$ cat src/rtl/mcu_pkg.sv
// Shared MCU constants: widths, opcode encodings and fixed instruction words.
// The fetch sequencer and the datapath decoder both import this package.
package mcu_pkg;

  localparam int PC_W        = 11;
  localparam int INSN_W      = 14;
  localparam int STACK_DEPTH = 8;
  localparam int SP_W        = $clog2(STACK_DEPTH);
  localparam int DEPTH_W     = $clog2(STACK_DEPTH + 1);

  localparam logic [PC_W-1:0]   RESET_VEC   = 11'h000;
  localparam logic [2:0]        OP_GOTO     = 3'b101;
  localparam logic [2:0]        OP_CALL     = 3'b100;
  localparam logic [INSN_W-1:0] INSN_RETURN = 14'h0008;
  localparam logic [INSN_W-1:0] INSN_NOP    = 14'h0000;

  typedef enum logic [1:0] {
    FLOW_HOLD = 2'd0,
    FLOW_SEQ  = 2'd1,
    FLOW_JUMP = 2'd2,
    FLOW_SKIP = 2'd3
  } flow_e;

  function automatic logic [2:0] insn_op(input logic [INSN_W-1:0] insn);
    return insn[INSN_W-1:INSN_W-3];
  endfunction

endpackage

$ cat src/rtl/call_stack.sv
// Circular hardware return stack: the pointer marks the next free slot, so the
// top entry sits one below it. Overflow overwrites the oldest entry.
module call_stack
  import mcu_pkg::*;
(
  input  logic               clk,
  input  logic               rst_n,
  input  logic               push_i,
  input  logic               pop_i,
  input  logic [PC_W-1:0]    push_addr_i,
  output logic [PC_W-1:0]    pop_addr_o,
  output logic [DEPTH_W-1:0] depth_o,
  output logic               ovf_o,
  output logic               unf_o
);

  logic [PC_W-1:0]    mem_q [STACK_DEPTH];
  logic [SP_W-1:0]    ptr_q, ptr_d, ptr_dec_s;
  logic [DEPTH_W-1:0] depth_q, depth_d;
  logic               ovf_q, ovf_d, unf_q, unf_d;
  logic               full_s, empty_s;

  assign ptr_dec_s  = ptr_q - SP_W'(1);
  assign full_s     = (depth_q == DEPTH_W'(STACK_DEPTH));
  assign empty_s    = (depth_q == DEPTH_W'(0));
  assign pop_addr_o = mem_q[ptr_dec_s];
  assign depth_o    = depth_q;
  assign ovf_o      = ovf_q;
  assign unf_o      = unf_q;

  // Pointer, depth and sticky flag next-state; depth saturates at both ends.
  always_comb begin
    ptr_d   = ptr_q;
    depth_d = depth_q;
    ovf_d   = ovf_q;
    unf_d   = unf_q;
    if (push_i) begin
      ptr_d = ptr_q + SP_W'(1);
      if (full_s) begin
        ovf_d = 1'b1;
      end else begin
        depth_d = depth_q + DEPTH_W'(1);
      end
    end else if (pop_i) begin
      ptr_d = ptr_dec_s;
      if (empty_s) begin
        unf_d = 1'b1;
      end else begin
        depth_d = depth_q - DEPTH_W'(1);
      end
    end else begin
      ptr_d = ptr_q;
    end
  end

  // Control state with synchronous active-low reset.
  always_ff @(posedge clk) begin
    if (!rst_n) begin
      ptr_q   <= '0;
      depth_q <= '0;
      ovf_q   <= 1'b0;
      unf_q   <= 1'b0;
    end else begin
      ptr_q   <= ptr_d;
      depth_q <= depth_d;
      ovf_q   <= ovf_d;
      unf_q   <= unf_d;
    end
  end

  // Entry storage needs no reset; an underflowing pop returns whatever is there.
  always_ff @(posedge clk) begin
    if (rst_n && push_i) begin
      mem_q[ptr_q] <= push_addr_i;
    end else begin
      mem_q[ptr_q] <= mem_q[ptr_q];
    end
  end

endmodule

$ cat src/rtl/fetch_sequencer.sv
// Program counter, instruction register and flow-control priority logic.
// Taken GOTO/CALL/RETURN and datapath skips each cost exactly one bubble.
module fetch_sequencer
  import mcu_pkg::*;
#(
  parameter logic [PC_W-1:0] RESET_VECTOR = RESET_VEC
) (
  input  logic               clk,
  input  logic               rst_n,
  output logic [PC_W-1:0]    rom_addr,
  input  logic [INSN_W-1:0]  rom_data,
  input  logic               stall,
  input  logic               skip_req,
  output logic [INSN_W-1:0]  ir,
  output logic               ir_valid,
  output logic [PC_W-1:0]    ir_pc,
  output logic [DEPTH_W-1:0] stack_depth,
  output logic               stack_ovf,
  output logic               stack_unf
);

  logic [PC_W-1:0]   pc_q, pc_d, ir_pc_q, ir_pc_d, pc_inc_s, target_s, pop_addr_s;
  logic [INSN_W-1:0] ir_q, ir_d;
  logic              ir_valid_q, ir_valid_d;
  logic              is_goto_s, is_call_s, is_ret_s, is_flow_s, push_s, pop_s;
  flow_e             flow_s;

  assign pc_inc_s  = pc_q + PC_W'(1);
  assign is_goto_s = ir_valid_q && (insn_op(ir_q) == OP_GOTO);
  assign is_call_s = ir_valid_q && (insn_op(ir_q) == OP_CALL);
  assign is_ret_s  = ir_valid_q && (ir_q == INSN_RETURN);
  assign is_flow_s = is_goto_s || is_call_s || is_ret_s;
  assign target_s  = is_ret_s ? pop_addr_s : ir_q[PC_W-1:0];

  // Priority: stall, then control flow in ir, then a skip, then sequential fetch.
  always_comb begin
    flow_s = FLOW_SEQ;
    if (stall) begin
      flow_s = FLOW_HOLD;
    end else if (is_flow_s) begin
      flow_s = FLOW_JUMP;
    end else if (skip_req && ir_valid_q) begin
      flow_s = FLOW_SKIP;
    end else begin
      flow_s = FLOW_SEQ;
    end
  end

  assign push_s = (flow_s == FLOW_JUMP) && is_call_s;
  assign pop_s  = (flow_s == FLOW_JUMP) && is_ret_s;

  // Next-state for PC and the instruction register.
  always_comb begin
    pc_d       = pc_q;
    ir_d       = ir_q;
    ir_valid_d = ir_valid_q;
    ir_pc_d    = ir_pc_q;
    case (flow_s)
      FLOW_HOLD: begin
        pc_d = pc_q;
      end
      FLOW_JUMP: begin
        pc_d       = target_s;
        ir_d       = INSN_NOP;
        ir_valid_d = 1'b0;
        ir_pc_d    = target_s;
      end
      FLOW_SKIP: begin
        pc_d       = pc_inc_s;
        ir_d       = INSN_NOP;
        ir_valid_d = 1'b0;
        ir_pc_d    = pc_q;
      end
      FLOW_SEQ: begin
        pc_d       = pc_inc_s;
        ir_d       = rom_data;
        ir_valid_d = 1'b1;
        ir_pc_d    = pc_q;
      end
      default: begin
        pc_d = pc_q;
      end
    endcase
  end

  // Fetch state registers with synchronous active-low reset.
  always_ff @(posedge clk) begin
    if (!rst_n) begin
      pc_q       <= RESET_VECTOR;
      ir_q       <= INSN_NOP;
      ir_valid_q <= 1'b0;
      ir_pc_q    <= RESET_VECTOR;
    end else begin
      pc_q       <= pc_d;
      ir_q       <= ir_d;
      ir_valid_q <= ir_valid_d;
      ir_pc_q    <= ir_pc_d;
    end
  end

  call_stack u_call_stack (
    .clk         (clk),
    .rst_n       (rst_n),
    .push_i      (push_s),
    .pop_i       (pop_s),
    .push_addr_i (pc_q),
    .pop_addr_o  (pop_addr_s),
    .depth_o     (stack_depth),
    .ovf_o       (stack_ovf),
    .unf_o       (stack_unf)
  );

  assign rom_addr = pc_q;
  assign ir       = ir_q;
  assign ir_valid = ir_valid_q;
  assign ir_pc    = ir_pc_q;

endmodule

$ cat config.mk
export PLATFORM = ihp-sg13g2
export DESIGN_NAME = fetch_sequencer
export DESIGN_NICKNAME = d
export VERILOG_FILES = /design/src/rtl/mcu_pkg.sv /design/src/rtl/call_stack.sv /design/src/rtl/fetch_sequencer.sv
export SDC_FILE = /design/constraint.sdc
export NUM_CORES = 1
export LEC_CHECK = 0
export ABC_AREA = 1
export BUFFER_PORTS_ARGS = -buffer_cell sg13g2_buf_2
export CORE_ASPECT_RATIO = 0.6
export CORE_MARGIN = 24
export CORE_UTILIZATION = 59
export CTS_CLUSTER_SIZE = 8
export DETAILED_ROUTE_END_ITERATION = 16
export PLACE_DENSITY = 0.91
export SYNTH_ARGS = -nofsm -noshare
export SYNTH_HDL_FRONTEND = slang
export SYNTH_HIERARCHICAL = 1
export SYNTH_SLANG_ARGS = --single-unit
$ cat constraint.sdc
create_clock -name clk -period 1.47 [get_ports clk]
set_input_delay 0.147 -clock clk [delete_from_list [all_inputs] [get_ports clk]]
set_output_delay 0.147 -clock clk [all_outputs]
set_load 0.01 [all_outputs]
$ cat ihp-sg13g2_excerpts/config.mk
# Some lines of ihp-sg13g2/config.mk
# A value set with ?= is a default, which the design's own settings replace.
export DONT_USE_CELLS += \
sg13g2_lgcp_1 \
sg13g2_sighold \
sg13g2_slgcp_1 \
sg13g2_dfrbp_2
export MIN_ROUTING_LAYER    ?= Metal2
export MAX_ROUTING_LAYER    ?= Metal5
$ cat ihp-sg13g2_excerpts/tech.lef
# Some lines of ihp-sg13g2/lef/sg13g2_tech.lef
LAYER Metal2
  TYPE ROUTING ;
  DIRECTION VERTICAL ;
  PITCH 0.48 ;
  WIDTH 0.20 ;
END Metal2
LAYER Metal3
  TYPE ROUTING ;
  DIRECTION HORIZONTAL ;
  PITCH 0.42 ;
  WIDTH 0.20 ;
END Metal3
LAYER Metal4
  TYPE ROUTING ;
  DIRECTION VERTICAL ;
  PITCH 0.48 ;
  WIDTH 0.20 ;
END Metal4
LAYER Metal5
  TYPE ROUTING ;
  DIRECTION HORIZONTAL ;
  PITCH 0.42 ;
  WIDTH 0.20 ;
END Metal5
# Some lines of ihp-sg13g2/lef/sg13g2_stdcell.lef
SITE CoreSite
  CLASS CORE ;
  SIZE 0.48 BY 3.78 ;
END CoreSite
$ cat ihp-sg13g2_excerpts/setRC.tcl
# Some lines of ihp-sg13g2/setRC.tcl
# Resistance in kohm and capacitance in pF, per um of wire. Final timing uses extracted values instead.
set_layer_rc -layer Metal2 -resistance 2.53519E-03 -capacitance 1.69121E-04
set_layer_rc -layer Metal3 -resistance 1.54329E-03 -capacitance 1.82832E-04
set_layer_rc -layer Metal4 -resistance 6.31424E-04 -capacitance 1.66454E-04
set_layer_rc -layer Metal5 -resistance 6.84051E-04 -capacitance 8.57431E-05
set_wire_rc -signal -resistance 2.07259E-03 -capacitance 1.73072E-04
set_wire_rc -clock -resistance 2.48603E-03 -capacitance 1.44812E-04
$ cat ihp-sg13g2_excerpts/cells.lib
/* An excerpt, not the whole library; the values are those that the flow read. It holds, for a
   selection of cell families, the type with the most instances after synthesis (run 1). Some cells
   of the worst setup path after layout (run 1) are included. Delay tables are given for some arcs
   of that path, cut to the rows and columns near its slews and loads. Other cells, attributes and
   tables are omitted. */
/* ihp-sg13g2/lib/sg13g2_stdcell_typ_1p20V_25C.lib */
library (sg13g2_stdcell_typ_1p20V_25C) {
  delay_model : table_lookup;
  capacitive_load_unit (1,pf);
  leakage_power_unit : "1pW";
  time_unit : "1ns";
  voltage_unit : "1V";
  input_threshold_pct_fall : 50;
  input_threshold_pct_rise : 50;
  nom_temperature : 25;
  nom_voltage : 1.2;
  output_threshold_pct_fall : 50;
  output_threshold_pct_rise : 50;
  slew_lower_threshold_pct_fall : 20;
  slew_lower_threshold_pct_rise : 20;
  slew_upper_threshold_pct_fall : 80;
  slew_upper_threshold_pct_rise : 80;
  operating_conditions (sg13g2_stdcell_typ_1p20V_25C) {
    process : 1;
    temperature : 25;
    voltage : 1.2;
  }
  lu_table_template (TIMING_DELAY_7x7ds1) {
    variable_1 : input_net_transition;
    variable_2 : total_output_net_capacitance;
  }
  cell (sg13g2_a21oi_1) {
    area : 9.072;
    pin (Y) {
      direction : "output";
      function : "!((A1*A2)+B1)";
      timing () {
        related_pin : "A1";
        timing_sense : negative_unate;
        timing_type : combinational;
        cell_rise (TIMING_DELAY_7x7ds1) {
          index_1 ("0.0966, 0.174");
          index_2 ("0.001, 0.0234, 0.039");
          values ( \
            "0.0726478, 0.211162, 0.301619", \
            "0.0867366, 0.238452, 0.33006" \
          );
        }
      }
    }
    pin (A1) {
      direction : "input";
      capacitance : 0.00301392;
    }
    pin (A2) {
      direction : "input";
      capacitance : 0.00304949;
    }
    pin (B1) {
      direction : "input";
      capacitance : 0.00287829;
    }
  }
  cell (sg13g2_dfrbpq_1) {
    area : 48.9888;
    cell_leakage_power : 510.516;
    pin (Q) {
      direction : "output";
      function : "IQ";
      timing () {
        related_pin : "CLK";
        timing_sense : non_unate;
        timing_type : rising_edge;
        cell_fall (TIMING_DELAY_7x7ds1) {
          index_1 ("0.0186, 0.0966");
          index_2 ("0.001, 0.0234");
          values ( \
            "0.154285, 0.209118", \
            "0.191894, 0.246853" \
          );
        }
      }
    }
    pin (CLK) {
      direction : "input";
      capacitance : 0.00276968;
    }
    pin (D) {
      direction : "input";
      capacitance : 0.00141962;
    }
    pin (RESET_B) {
      direction : "input";
      capacitance : 0.00508666;
    }
    ff (IQ,IQN) {
      clear : "RESET_B'";
      clocked_on : "CLK";
      next_state : "D";
    }
  }
  cell (sg13g2_inv_1) {
    area : 5.4432;
    cell_leakage_power : 63.0032;
    pin (Y) {
      direction : "output";
      function : "!(A)";
      timing () {
        related_pin : "A";
        timing_sense : negative_unate;
        timing_type : combinational;
        cell_rise (TIMING_DELAY_7x7ds1) {
          index_1 ("0.0186, 0.0966");
          index_2 ("0.001, 0.0234");
          values ( \
            "0.0205647, 0.0848969", \
            "0.0398334, 0.127379" \
          );
        }
      }
    }
    pin (A) {
      direction : "input";
      capacitance : 0.00286745;
    }
  }
  cell (sg13g2_nand2_1) {
    area : 7.2576;
    cell_leakage_power : 81.2456;
    pin (Y) {
      direction : "output";
      function : "!(A*B)";
    }
    pin (A) {
      direction : "input";
      capacitance : 0.00288593;
    }
    pin (B) {
      direction : "input";
      capacitance : 0.00297812;
    }
  }
  cell (sg13g2_nand4_1) {
    area : 10.8864;
    pin (Y) {
      direction : "output";
      function : "!(A*B*C*D)";
      timing () {
        related_pin : "C";
        timing_sense : negative_unate;
        timing_type : combinational;
        cell_fall (TIMING_DELAY_7x7ds1) {
          index_1 ("0.0186, 0.0966");
          index_2 ("0.001, 0.0234, 0.039");
          values ( \
            "0.0791897, 0.257114, 0.379621", \
            "0.10484, 0.287102, 0.410026" \
          );
        }
      }
    }
    pin (A) {
      direction : "input";
      capacitance : 0.00287103;
    }
    pin (B) {
      direction : "input";
      capacitance : 0.00301034;
    }
    pin (C) {
      direction : "input";
      capacitance : 0.00302907;
    }
    pin (D) {
      direction : "input";
      capacitance : 0.00299934;
    }
  }
  cell (sg13g2_nor4_2) {
    area : 21.7728;
    pin (Y) {
      direction : "output";
      function : "!(A+B+C+D)";
      timing () {
        related_pin : "C";
        timing_sense : negative_unate;
        timing_type : combinational;
        cell_rise (TIMING_DELAY_7x7ds1) {
          index_1 ("0.0966, 0.174, 0.3294");
          index_2 ("0.001, 0.0468");
          values ( \
            "0.115165, 0.392629", \
            "0.13108, 0.416917", \
            "0.153907, 0.466131" \
          );
        }
      }
    }
    pin (A) {
      direction : "input";
      capacitance : 0.00575888;
    }
    pin (B) {
      direction : "input";
      capacitance : 0.00571716;
    }
    pin (C) {
      direction : "input";
      capacitance : 0.00567206;
    }
    pin (D) {
      direction : "input";
      capacitance : 0.00553397;
    }
  }
  cell (sg13g2_o21ai_1) {
    area : 9.072;
    cell_leakage_power : 126.64;
    pin (Y) {
      direction : "output";
      function : "!((A1+A2)*B1)";
    }
    pin (A1) {
      direction : "input";
      capacitance : 0.00337155;
    }
    pin (A2) {
      direction : "input";
      capacitance : 0.0033406;
    }
    pin (B1) {
      direction : "input";
      capacitance : 0.00320963;
    }
  }
}
* After elaboration in Yosys (flattened, before gate mapping)
Memories as Yosys holds them, arrays and structs flattened. Cells that the tools add are included.
Storage, ports and cells: flip-flop bits (word level) 46, bits in writable memories 88, input bits 18, output and inout port bits 43, word-level logic and storage cells 64, memories 1
Operators by class: $add $sub $neg 5, equality and inequality tests 10, mux-type cells 18, bitwise operators 2, reductions and logical operators 20
Memories:
- u_call_stack.mem_q | words 8, bits a word 11, rd ports 1, clocked after Yosys merged registers in 0, write ports 1, RTL line call_stack.sv:17 | logic [PC_W-1:0] mem_q [STACK_DEPTH];
Operators with widths (number):
- one-hot mux 11 bit (2 select lines) | 2
- one-hot mux 14 bit (2 select lines) | 1
- 2-to-1 mux 11 bit | 2
- 2-to-1 mux 4 bit | 4
- equality test 14 x 4 -> 1 bit (second input constant) | 1
- adder 11 x 1 -> 11 bit (second input constant) | 1
- logical AND 1 bit | 7
- equality test 3 bit (second input constant) | 2
- 2-to-1 mux 2 bit | 3
- 2-to-1 mux 3 bit | 2
- AND reduction 3 bit | 2
- nonzero test 2 bit | 3
- adder 4 x 1 -> 4 bit (second input constant) | 1
- equality test 2 bit (second input constant) | 2
- equality test 4 bit (second input constant) | 1
- logical NOT 4 bit | 1
- AND reduction 2 bit | 2
- OR reduction 2 bit | 2
- subtractor 4 x 1 -> 4 bit (second input constant) | 1
- adder 3 x 1 -> 3 bit (second input constant) | 1
- 2-to-1 mux 1 bit | 3
- subtractor 3 x 1 -> 3 bit (second input constant) | 1
- equality test 2 x 1 -> 1 bit (second input constant) | 1
- logical NOT 2 bit | 1
- other kinds (7) | 8

* Logic depth before layout (Yosys ltp)
Gate-level depths: netlist (run 1).
depth after elaboration 12, mapped depth 14, mapped depth without buffers 12

* By module
The synthesis (run 1) kept the hierarchy.
By module, submodules not included:
- call_stack | times used 1, cells an instance 523, area an instance 8512.3 um^2, seq. area each 4751.9 um^2
- fetch_sequencer | times used 1, cells an instance 261, area an instance 3700.8 um^2, seq. area each 1812.6 um^2

* Worst setup path before layout (run 1)
No wires, ideal clock.
kind reg-to-reg, start point register ir_valid_q, in the netlist ir_valid, end point register u_call_stack.depth_q[3], in the netlist u_call_stack/depth_o[3], setup time 0.120 ns, arrival 1.219 ns, required time 1.350 ns, setup slack 0.132 ns, stages on the path, launching flop included 11, path buffers 1, period minus slack after synthesis 1.338 ns, cell sequence dfrbpq_1 > nor2b_1 > nand2_1 > nor3_1 > buf_8 > nor2_1 > nand2b_1 > a21oi_2 > nor2_1 > nor2_1 > nor2b_1
Between the ends: longest elaborated chain between the ends 9, elaborated cells on any way between the ends 17, classes of those cells eq/ne (3); mux (4); reduce/logical (10)
RTL lines:
- from (decl) | RTL line fetch_sequencer.sv:24 | logic ir_valid_q, ir_valid_d;
- from (signal assigned) | RTL line fetch_sequencer.sv:96 | ir_valid_q <= ir_valid_d;
- logical AND 1 bit, on equally long branches | RTL line fetch_sequencer.sv:29, fetch_sequencer.sv:30
- logical OR 1 bit (2 in a row) | RTL line fetch_sequencer.sv:32 | assign is_flow_s = is_goto_s || is_call_s || is_ret_s;
- 2-to-1 mux 2 bit | RTL line fetch_sequencer.sv:40 | end else if (is_flow_s) begin
- 2-to-1 mux 2 bit | RTL line fetch_sequencer.sv:38 | if (stall) begin
- equality test 2 bit | RTL line fetch_sequencer.sv:49 | assign push_s = (flow_s == FLOW_JUMP) && is_call_s;
- logical AND 1 bit (*) | RTL line fetch_sequencer.sv:49
- net push_s | RTL line fetch_sequencer.sv:25 | logic is_goto_s, is_call_s, is_ret_s, is_flow_s, push_s, pop_s;
- != test 2 bit (no source line), or another cell as far along
- AND reduction 3 bit (no source line)
- to (signal assigned) | RTL line call_stack.sv:65 | depth_q <= depth_d;
- to (decl) | RTL line call_stack.sv:19 | logic [DEPTH_W-1:0] depth_q, depth_d;
The timed path passes the listed nets; every way through them passes the cells marked *. A chain may end at the register's enable or synchronous reset.

* Final worst setup path (run 1)
start point register ir_q[5], in the netlist ir[5], end point register u_call_stack.ptr_q[2]
Between the ends: longest elaborated chain between the ends 8, elaborated cells on any way between the ends 10, classes of those cells eq/ne (2); mux (3); reduce/logical (5)
RTL lines:
- from (decl) | RTL line fetch_sequencer.sv:23 | logic [INSN_W-1:0] ir_q, ir_d;
- from (signal assigned) | RTL line fetch_sequencer.sv:95 | ir_q <= ir_d;
- equality test 14 x 4 -> 1 bit (*) | RTL line fetch_sequencer.sv:31 | assign is_ret_s = ir_valid_q && (ir_q == INSN_RETURN);
- logical AND 1 bit (*) | RTL line fetch_sequencer.sv:31
- logical OR 1 bit | RTL line fetch_sequencer.sv:32
- 2-to-1 mux 2 bit | RTL line fetch_sequencer.sv:40
- 2-to-1 mux 2 bit | RTL line fetch_sequencer.sv:38
- equality test 2 bit | RTL line fetch_sequencer.sv:50 | assign pop_s = (flow_s == FLOW_JUMP) && is_ret_s;
- logical AND 1 bit (*) | RTL line fetch_sequencer.sv:50
- net pop_s | RTL line fetch_sequencer.sv:25
- nonzero test 2 bit (no source line) (*)
- to (signal assigned) | RTL line call_stack.sv:64 | ptr_q <= ptr_d;
- to (decl) | RTL line call_stack.sv:18 | logic [SP_W-1:0] ptr_q, ptr_d, ptr_dec_s;
Marked as above.

* The excerpt's cells in the synthesized netlist (run 1)
Cells by type:
- nand2_1 | number 147, area 1066.9 um^2
- o21ai_1 | number 140, area 1270.1 um^2
- dfrbpq_1 | number 134, area 6564.5 um^2
- inv_1 | number 72, area 391.9 um^2
- a21oi_1 | number 45, area 408.2 um^2
- nand4_1 | number 3, area 32.7 um^2
- other types (23) | number 243, area 2478.8 um^2
- total | number 784, area 12213.1 um^2

* Slew, load and delay along the final worst setup path (run 1)
Extracted parasitics: loads include the wires, and delays are computed at the effective capacitance, not at the whole load.
Start of the path: kind reg-to-reg, clock arrival at the launching flip-flop 0.3736 ns
Arc by arc:
- dfrbpq_1 | timing arc CLK to Q, edge in and out rise to fall, wire delay to the input 0.0000 ns, slew at the input 0.0295 ns, fanout 2, load 0.0208 pF, cell delay 0.2076 ns
- inv_1 | timing arc A to Y, edge in and out fall to rise, wire delay to the input 0.0006 ns, slew at the input 0.0715 ns, fanout 1, load 0.0101 pF, cell delay 0.0660 ns
- nand4_1 | timing arc C to Y, edge in and out rise to fall, wire delay to the input 0.0002 ns, slew at the input 0.0564 ns, fanout 2, load 0.0111 pF, cell delay 0.1728 ns
- nand3b_1 | timing arc A_N to Y, edge in and out fall to fall, wire delay to the input 0.0001 ns, slew at the input 0.1533 ns, fanout 1, load 0.0214 pF, cell delay 0.2472 ns
- nor4_2 | timing arc C to Y, edge in and out fall to rise, wire delay to the input 0.0007 ns, slew at the input 0.1990 ns, fanout 1, load 0.0054 pF, cell delay 0.1623 ns
- buf_2 | timing arc A to X, edge in and out rise to rise, wire delay to the input 0.0001 ns, slew at the input 0.1240 ns, fanout 2, load 0.0201 pF, cell delay 0.1317 ns
- buf_1 | timing arc A to X, edge in and out rise to rise, wire delay to the input 0.0007 ns, slew at the input 0.0536 ns, fanout 2, load 0.0131 pF, cell delay 0.1001 ns
- nor2b_2 | timing arc B_N to Y, edge in and out rise to rise, wire delay to the input 0.0001 ns, slew at the input 0.0618 ns, fanout 2, load 0.0100 pF, cell delay 0.1261 ns
- a22oi_1 | timing arc B1 to Y, edge in and out rise to fall, wire delay to the input 0.0001 ns, slew at the input 0.0638 ns, fanout 1, load 0.0110 pF, cell delay 0.0990 ns
- a21oi_1 | timing arc A1 to Y, edge in and out fall to rise, wire delay to the input 0.0002 ns, slew at the input 0.1031 ns, fanout 1, load 0.0073 pF, cell delay 0.1133 ns
End of the path: arrival 1.8024 ns, required time 1.7030 ns, setup slack -0.0995 ns

==> flow_metrics.py, run 1 <==
metrics = {
    "status": {
        "status": "finished, violations left",
        "violations": "fanout limit, setup timing",
    },
    "place": {
        "dp_hpwl_um": 19900,
        "portBuffers": 60,
        "dp_cells": 1016,
        "dpl_cell_area_mm2": 0.0138,
        "gp_congestion": 0.505,
    },
    "pwr": {
        "power_per_cell_area_mw_per_mm2": 628,
        "leakage_uw": 0.365,
        "vdd_drop_max_v": 0.0223,
        "finalPower_uw": 10000,
    },
    "detailed_routing": {
        "drc": 0,
        "drt-vias-per-instance": 6.44,
        "drt_iter0_markers": 742,
        "drt-metal2-wl_um": 15900,
        "vias": 7136,
        "topRoutingLayerUsed": "Metal5",
        "first_pass_iters": 5,
        "wl_metal3_um": 13500,
        "wl_metal4_um": 4550,
        "drt_wl_total_um": 34100,
        "ant_nets": 0,
        "drt-wirelength-per-cell_um": 30.8,
    },
    "floorplanning": {
        "dieArea_mm2": 0.0373,
        "die_h_um": 159,
        "num_tap_cells": 0,
        "pin_count": 61,
        "start_util_pct": 62.3,
        "num_rows": 28,
        "die_w_um": 234,
        "coreArea_mm2": 0.0196,
    },
    "global_routing": {
        "grt_start_max_net_pins": 17,
        "grt_pass1_vias": 6516,
        "grt-ovfl-total": 0,
        "grt_pass1_wl_um": 48000,
        "grt_usage_pct": 11.2,
        "antenna_found_initial": 0,
    },
    "clock_network": {
        "cts_tree": "built",
        "clock_latency_ns": 0.37,
        "path_clk_slew_ns": 0.03,
        "cts_buffers": 49,
        "clock_path_buffers": 3,
        "cts.sinks": 134,
        "cts-root-buf": "buf_8",
        "htreeDepth": 5,
    },
    "worst_setup_path": {
        "cp_cell_sequence": "inv_1 > nand4_1 > nand3b_1 > nor4_2 > buf_2 > buf_1 > nor2b_2 > a22oi_1 > a21oi_1",
        "arrival_ns": 1.80,
        "setup.worst_path.end_class": "register",
        "crit_fanout": 2,
        "path_buf_inv": 3,
        "path_class": "register to register",
        "cp_top_family": "simple AND/OR/NAND/NOR gates",
        "critPathRequiredTime_ns": 1.70,
        "crit_path_start_kind": "register",
        "cp_slowest_stage_delay_ns": 0.25,
        "slowest_stage": "nand3b_1",
    },
    "synth": {
        "ys_ff_latch": 134,
        "synth.distinct_cells": 29,
        "yosysMostFrequentCell": "nand2_1",
        "synthCells": 784,
        "synth_area_leader_cell": "dfrbpq_1",
        "yosysWarnings": 4,
        "synth_top_area_share_pct": 53.7,
        "syn_avg_cell_area_um2": 15.6,
        "synth_commonest_cells": "147 x nand2_1, 140 x o21ai_1, 134 x dfrbpq_1",
        "synth_ff_type": "dfrbpq_1",
        "yosysSeqAreaShare_pct": 53.7,
        "synth_area_mm2": 0.0122,
        "synth_area_leaders": "dfrbpq_1 54%, o21ai_1 10%, nand2_1 8.7%, nor2_1 4.1%, a22oi_1 3.4%",
    },
    "cells_and_area": {
        "finalNonFillerCells": 1108,
        "final_cell_area_mm2": 0.0160,
        "area_growth_pct": 31.0,
        "finalNetCount": 1122,
        "antenna_cells": 0,
        "drive_gt1_share_pct": 18.5,
        "nFillCells": 651,
    },
    "sta": {
        "worstMarginPinSlew_ns": 0.271,
        "clock_skew_ns": 0.0103,
        "fin_hold_ws_ns": 0.158,
        "worst_slack_ns": -0.0995,
        "drv_fanout": 1,
        "setup_violations": 26,
        "period_minus_slack_ns": 1.57,
        "max_freq_ghz": 0.637,
        "timing.final.crit_share_pct": 107,
        "rsz0062_at_grt": "yes",
        "final_hold_viol_count": 0,
        "max-slew-margin-rel_pct": 89.2,
        "maxSlewViolCount": 0,
    },
    "hold_path": {
        "hp-class": "input pin to register",
    },
    "run": {
        "drv_cap": 0,
    },
}
-- area by class of cell --
type                       count  area, um^2  area share (%)
clock inverter                 6        32.7           0.204
inverter                      77         441            2.75
multi-input combinational    528        4680            29.2
sequential                   134        6580            41.1
clock buffer                  49        1500            9.40
timing repair buffer         180        1810            11.3
tie                          134         973            6.08
-- where the power goes --
part	internal, uW	switching, uW	total [uW]
clock	3240	1450	4680
combinational	117	238	355
sequential	4990	23.7	5010
-- per-layer routing --
layer	global-route usage, %	vias up
Metal5	0	-
Metal4	0.755	23
Metal1	-	3198
Metal2	28.2	3261
Metal3	17.0	654
-- sequential cells by signal, indices dropped and copies added, names as in the netlist --
signal and flops:
ir 14, ir_pc 11, ir_valid 1, rom_addr 11, u_call_stack/depth_o 4, u_call_stack/mem_q 88
u_call_stack/ovf_o 1, u_call_stack/ptr_q 3, u_call_stack/unf_o 1
-- logic make-up after synthesis --
kind of cell / synth area share (%)
buffers and inverters: 8.57
xor gates and xnor gates: 0.832
other: 0.119
DFF: 53.7
and+or+nand+nor: 19.5
AOI/OAI and AO/OA: 17.2
-- worst paths after layout --
check | startpoint | to | slack (ns) | cells after the start
worst max register to register | ir[5] | u_call_stack/ptr_q[2] | -0.1 | 9
worst min register to register | u_call_stack/mem_q[5][5] | u_call_stack/mem_q[5][5] | 0.29 | 2
worst min-delay path | rst_n | rom_addr[1] | 0.16 | 3
worst max-delay path | ir[5] | u_call_stack/ptr_q[2] | -0.1 | 9
-- worst reg2reg max path, stage delays in order (launching register included) --
cell and delay [ns]:
dfrbpq_1 0.21, inv_1 0.07, nand4_1 0.17, nand3b_1 0.25, nor4_2 0.16, buf_2 0.13, buf_1 0.10, nor2b_2 0.13
a22oi_1 0.10, a21oi_1 0.11
-- layout by cell type (no fill, tap or decap), drive strengths merged --
| cell type | instances |
|---|---|
| a22oi | 38 |
| xor2 | 1 |
| nand3b | 3 |
| dfrbpq | 134 |
| nor2b | 16 |
| nand2b | 6 |
| nand2 | 160 |
| buf | 215 |
| and2 | 5 |
| inv | 83 |
| nand3 | 14 |
| xnor2 | 6 |
| a21oi | 46 |
| dlygate4sd3 | 14 |
| nor2 | 74 |
| o21ai | 140 |
| nand4 | 3 |
| tiehi | 134 |
| nor3 | 14 |
| nor4 | 2 |
-- timing repair --
action,in CTS,in global routing
setup buffers,2,21
gates cloned,0,0
endpoints found under the setup margin,20,131
hold buffers,14,0
resized for setup,3,50
endpoints found under the hold margin,14,0
pin swaps,0,12
-- per-stage QoR --
step	setup WS [ns]	TNS [ns]	utilization (%)
5_1_grt	-0.129	-3.41	81.6
6_report	-0.0995	-0.819	81.6
3_5_place_dp	0.00740	0	70.6
4_1_cts	0.000529	0	79.8
2_1_floorplan	0.132	0	-
3_3_place_gp	-0.0128	-0.0128	70.6
Power figures use the tool's default switching activity.
==> inputs of run 2 (changes only) <==
- BUFFER_PORTS_ARGS: -buffer_cell sg13g2_buf_2 -> -buffer_cell sg13g2_buf_4
==> run 2 against run 1 <==
Against the previous run:
- the flow finishes with violations (fanout limit)
- via count decreased by 4.1%
- first-iteration DRC count decreased by 16%
- worst hold slack got worse by 0.12 ns
- clock skew increased by 0.0023 ns
- power decreased by 0.53%
- critical endpoint is now rom_addr[1]
- largest cell class unchanged
- highest routed layer unchanged
==> flow_metrics.py, run 2 (same netlist as run 1, synthesis figures left out) <==
metrics = {
    "worst_setup_path": {
        "crit_path_start_kind": "register",
        "cp_cell_sequence": "nor2_1 > nand3_1 > nor2_1 > nand2_2 > inv_2 > a21oi_1 > nor2_1 > nor2_1 > a21oi_1",
        "cp_slowest_stage_delay_ns": 0.21,
        "r2r_setup_slack_ns": 0.009,
        "slowest_stage": "nand3_1",
        "crit_fanout": 8,
        "path_buf_inv": 1,
        "arrival_ns": 1.69,
        "cp_top_family": "simple AND/OR/NAND/NOR gates",
        "path_class": "register to register",
        "critPathRequiredTime_ns": 1.70,
        "crit_top_cell": "nor2_1",
        "setup.worst_path.end_class": "register",
    },
    "pwr": {
        "vdd_drop_max_v": 0.00991,
        "leakage_uw": 0.360,
        "power_switching_uw": 1640,
        "seq_power_share_pct": 50.1,
        "finalPower_uw": 10000,
        "p_int_uw": 8360,
        "pwr-share-comb_pct": 3.6,
        "pwr-share-clk_pct": 46.3,
        "swShare_pct": 16.4,
        "power_per_cell_area_mw_per_mm2": 616,
    },
    "sta": {
        "period_minus_slack_ns": 1.46,
        "maxSlewViolCount": 0,
        "timing.final.crit_share_pct": 99.4,
        "worstMarginPinSlew_ns": 0.290,
        "setup_violations": 0,
        "max_freq_ghz": 0.685,
        "worst_slack_ns": 0.00917,
        "rsz0062_at_grt": "yes",
        "drv_fanout": 1,
        "max-slew-margin-rel_pct": 88.4,
        "clock_skew_ns": 0.0126,
        "final_hold_viol_count": 0,
    },
    "cells_and_area": {
        "multi_input_area_mm2": 0.00466,
        "drive_gt1_share_pct": 17.1,
        "final_cell_mix": "142 x nand2_1, 140 x o21ai_1, 134 x tiehi",
        "finalNetCount": 1114,
        "finalNonFillerCells": 1100,
        "nFillCells": 644,
        "regArea_mm2": 0.00657,
        "fin_util_pct": 82.7,
        "area_growth_pct": 32.8,
        "largest_reg_flops": 88,
        "final_common_cell": "nand2_1",
        "antenna_cells": 0,
        "top_register": "u_call_stack/mem_q",
    },
    "detailed_routing": {
        "drt-metal2-wl_um": 15200,
        "drt-vias-per-instance": 6.22,
        "wl_metal4_um": 3020,
        "drt_wl_total_um": 31600,
        "ant_nets": 0,
        "vias": 6846,
        "wl_metal3_um": 13200,
        "first_pass_iters": 5,
        "drc": 0,
        "drt-wirelength-per-cell_um": 28.7,
        "drt_iter0_markers": 620,
    },
    "floorplanning": {
        "num_rows": 28,
        "die_w_um": 234,
        "coreArea_mm2": 0.0196,
        "pin_count": 61,
        "start_util_pct": 62.3,
        "dieArea_mm2": 0.0373,
        "num_tap_cells": 0,
        "die_h_um": 159,
    },
    "place": {
        "dp_hpwl_um": 20500,
        "gp_congestion": 0.508,
        "portBuffers": 60,
        "dp_cells": 1012,
        "pre_cts_slack_ns": -0.0000876,
    },
    "clock_network": {
        "path_clk_slew_ns": 0.03,
        "cts_tree": "built",
        "cts_buffers": 49,
        "clock_latency_ns": 0.37,
        "cts-root-buf": "buf_8",
        "htreeDepth": 5,
        "clock_path_buffers": 3,
        "cts.sinks": 134,
    },
    "global_routing": {
        "grt_pass1_wl_um": 46700,
        "grt_pass1_vias": 6403,
        "antenna_found_initial": 0,
        "grt_start_max_net_pins": 17,
        "grt-ovfl-total": 0,
        "grt_usage_pct": 10.8,
    },
    "status": {
        "status": "finished, violations left",
        "violations": "fanout limit",
    },
    "hold_path": {
        "hp-class": "input pin to register",
    },
    "run": {
        "drv_cap": 0,
    },
}
[run 2: worst register-to-register path, delay by kind of cell (launching register included)]
family	cells	stage delay [ns]
AOI/OAI and AO/OA	2	0.21
buffers and inverters	1	0.15
DFF	1	0.17
and+or+nand+nor	6	0.80
[run 2: final timing paths]
check | start | to | depth (start not counted)
max | ir[6] | rom_addr[1] | 9
min | rom_data[2] | ir[2] | 3
max reg2reg | ir[6] | rom_addr[1] | 9
min reg2reg | u_call_stack/mem_q[5][3] | u_call_stack/mem_q[5][3] | 2
[run 2: repair_timing]
item,in CTS,in global routing
resized for setup,1,37
pin swaps,1,10
setup buffers,0,19
hold buffers,14,0
hold endpoints to repair,18,0
endpoints found under the setup margin,8,117
[run 2: metal layers]
metal / vias up / share of wire [%] / GRT usage (%)
Metal4: 22 / 9.6 / 0.662
Metal5: - / 0.46 / 0
Metal3: 483 / 42 / 16.6
Metal2: 3157 / 48 / 27.3
Metal1: 3184 / - / -
[run 2: layout make-up]
type / count / share of cell area, %
Timing Repair Buffer: 172 / 12.6
Sequential cell: 134 / 40.5
Clock inverter: 6 / 0.201
Inverter: 77 / 2.68
Tie cell: 134 / 6.00
Clock buffer: 49 / 9.27
Multi-Input combinational cell: 528 / 28.7
[run 2: power groups by stage]
stage               combinational (uW)  clock (uW)  sequential (uW)
floorplan                          167           0             5050
global placement                   279           0             5040
detailed placement                 286           0             5050
CTS                                316        4600             5010
global route                       386        4830             5010
finish                             357        4630             5010
[run 2: metrics by stage]
step / setup TNS, ns / cell area [um^2] / hold WS [ns]
4_1_cts: -0.124 / 15900 / 0.0145
3_3_place_gp: 0 / 14100 / 0.274
6_report: 0 / 16200 / 0.0344
2_1_floorplan: 0 / 13200 / 0.234
5_1_grt: -0.955 / 16200 / 0.0347
3_5_place_dp: -0.0000876 / 14100 / 0.281
==> inputs of run 3 (changes only) <==
- GPL_ROUTABILITY_DRIVEN: not set -> 0
- RECOVER_POWER: not set -> 50
==> run 3 against run 2 <==
Against the previous run:
- the flow finishes with violations (fanout limit, setup timing)
- critical path depth is the same
- combinational power fell by 2%
- via count is 0.20% lower
- core utilization is 0.52 points lower
- sequential share of layout area is 0.26 points higher
- critical path type unchanged
- critical endpoint unchanged
==> flow_metrics.py, run 3 (same netlist as run 1, synthesis figures left out) <==
metrics = {
    "pwr": {
        "finalPower_uw": 9990,
        "leakage_uw": 0.361,
        "vdd_drop_max_v": 0.00986,
        "power_per_cell_area_mw_per_mm2": 620,
    },
    "worst_setup_path": {
        "r2r_setup_slack_ns": -0.02,
        "path_class": "register to register",
        "crit_fanout": 8,
        "rr_endpoint": "rom_addr[1]",
        "arrival_ns": 1.72,
        "reg2reg_depth": 9,
        "r2r_start": "ir[6]",
        "setup.worst_path.end_class": "register",
        "critPathRequiredTime_ns": 1.70,
        "crit_path_start_kind": "register",
    },
    "clock_network": {
        "cts_tree": "built",
        "clock_latency_ns": 0.37,
        "path_clk_slew_ns": 0.03,
        "cts-root-buf": "buf_8",
        "cts.sinks": 134,
        "clock_path_buffers": 3,
        "cts_buffers": 49,
        "htreeDepth": 5,
    },
    "sta": {
        "maxSlewViolCount": 0,
        "timing.final.crit_share_pct": 101,
        "final_hold_viol_count": 0,
        "worst_slack_ns": -0.0180,
        "clock_skew_ns": 0.0107,
        "rsz0062_at_grt": "yes",
        "drv_fanout": 1,
        "max-slew-margin-rel_pct": 88.6,
        "setup_violations": 3,
        "period_minus_slack_ns": 1.49,
        "worstMarginPinSlew_ns": 0.285,
        "max_freq_ghz": 0.672,
        "fin_hold_ws_ns": 0.0365,
    },
    "hold_path": {
        "hp-class": "input pin to register",
        "min_to": "ir[2]",
        "hold_depth": 3,
        "hold_start": "rom_data[2]",
    },
    "cells_and_area": {
        "finalNetCount": 1114,
        "area_growth_pct": 32.0,
        "drive_gt1_share_pct": 15.6,
        "antenna_cells": 0,
        "final_common_cell": "nand2_1",
        "largest_reg_flops": 88,
        "top_register": "u_call_stack/mem_q",
        "finalNonFillerCells": 1100,
        "final_cell_mix": "142 x nand2_1, 140 x o21ai_1, 134 x tiehi",
        "fin_util_pct": 82.2,
    },
    "global_routing": {
        "grt-ovfl-total": 0,
        "grt_pass1_vias": 6403,
        "metal3_usage_pct": 16.6,
        "gr-usage-metal4_pct": 0.662,
        "grt_usage_pct": 10.8,
        "grt_pass1_wl_um": 46700,
        "top_usage_layer": "Metal2",
        "antenna_found_initial": 0,
        "grt_start_max_net_pins": 17,
        "grt_use_metal2_pct": 27.3,
    },
    "detailed_routing": {
        "first_pass_iters": 4,
        "drt_iter0_markers": 637,
        "drc": 0,
        "drt_wl_total_um": 31600,
        "drt-wirelength-per-cell_um": 28.7,
        "ant_nets": 0,
        "vias": 6832,
        "drt-vias-per-instance": 6.21,
    },
    "place": {
        "portBuffers": 60,
        "dp_hpwl_um": 20500,
        "dp_cells": 1012,
    },
    "floorplanning": {
        "die_w_um": 234,
        "pin_count": 61,
        "start_util_pct": 62.3,
        "num_rows": 28,
        "coreArea_mm2": 0.0196,
        "num_tap_cells": 0,
        "dieArea_mm2": 0.0373,
        "die_h_um": 159,
    },
    "run": {
        "drv_cap": 0,
    },
    "status": {
        "status": "finished, violations left",
        "violations": "fanout limit, setup timing",
    },
}
## run 3: how the worst max path moves through the flow
stage	from	end	slack, ns	cells past startpoint
after floorplan	ir_valid	u_call_stack/depth_o[3]	0.13	10
after CTS	ir[12]	u_call_stack/depth_o[3]	-0.04	11
final	ir[6]	rom_addr[1]	-0.02	9
after global placement	u_call_stack/ptr_q[1]	ir_pc[8]	0.08	10
after detailed placement	ir_valid	u_call_stack/mem_q[2][6]	-0.00009	9
after global routing	ir[7]	ir_pc[5]	-0.07	9
## run 3: repair_timing
item,4_1_cts,5_1_grt
setup endpoints to repair,8,117
hold buffers,14,0
pin swaps,1,10
gates resized for setup,1,37
hold endpoints to repair,18,0
setup buffers,0,19
## run 3: report_power, final
| group | switching, uW | internal (uW) | total [uW] |
|---|---|---|---|
| combinational | 220 | 131 | 351 |
| sequential | 24.1 | 4990 | 5010 |
| clock | 1390 | 3230 | 4630 |
## run 3: area by class of cell
| class | instances | area, um^2 |
|---|---|---|
| fill | 657 | 3490 |
| clock inverter | 6 | 32.7 |
| timing repair buffer | 172 | 1950 |
| sequential | 134 | 6570 |
| clock buffer | 49 | 1500 |
| multi-input combinational | 528 | 4660 |
| tie | 134 | 973 |
| inverter | 77 | 435 |
## run 3: through the flow
stage | instance area, um^2 | setup TNS (ns) | worst slack (ns)
2_1_floorplan | 13200 | 0 | 0.132
3_3_place_gp | 14100 | 0 | 0.0754
3_5_place_dp | 14100 | -0.0000876 | -0.0000876
4_1_cts | 15900 | -0.124 | -0.0355
5_1_grt | 16100 | -0.955 | -0.0655
6_report | 16100 | -0.0309 | -0.0180
## run 3: layer usage
layer / vias up / routed length [um]
Metal1: 3183 / -
Metal2: 3140 / 15200
Metal3: 499 / 13200
Metal4: 10 / 3070
Metal5: - / 105
## run 3: critical path: stages (launching register included)
cell	delay (ns)
dfrbpq_1	0.18
nor2_1	0.11
nand3_1	0.21
nor2_1	0.17
nand2_2	0.12
inv_2	0.16
a21oi_1	0.13
nor2_1	0.13
nor2_1	0.07
a21oi_1	0.08
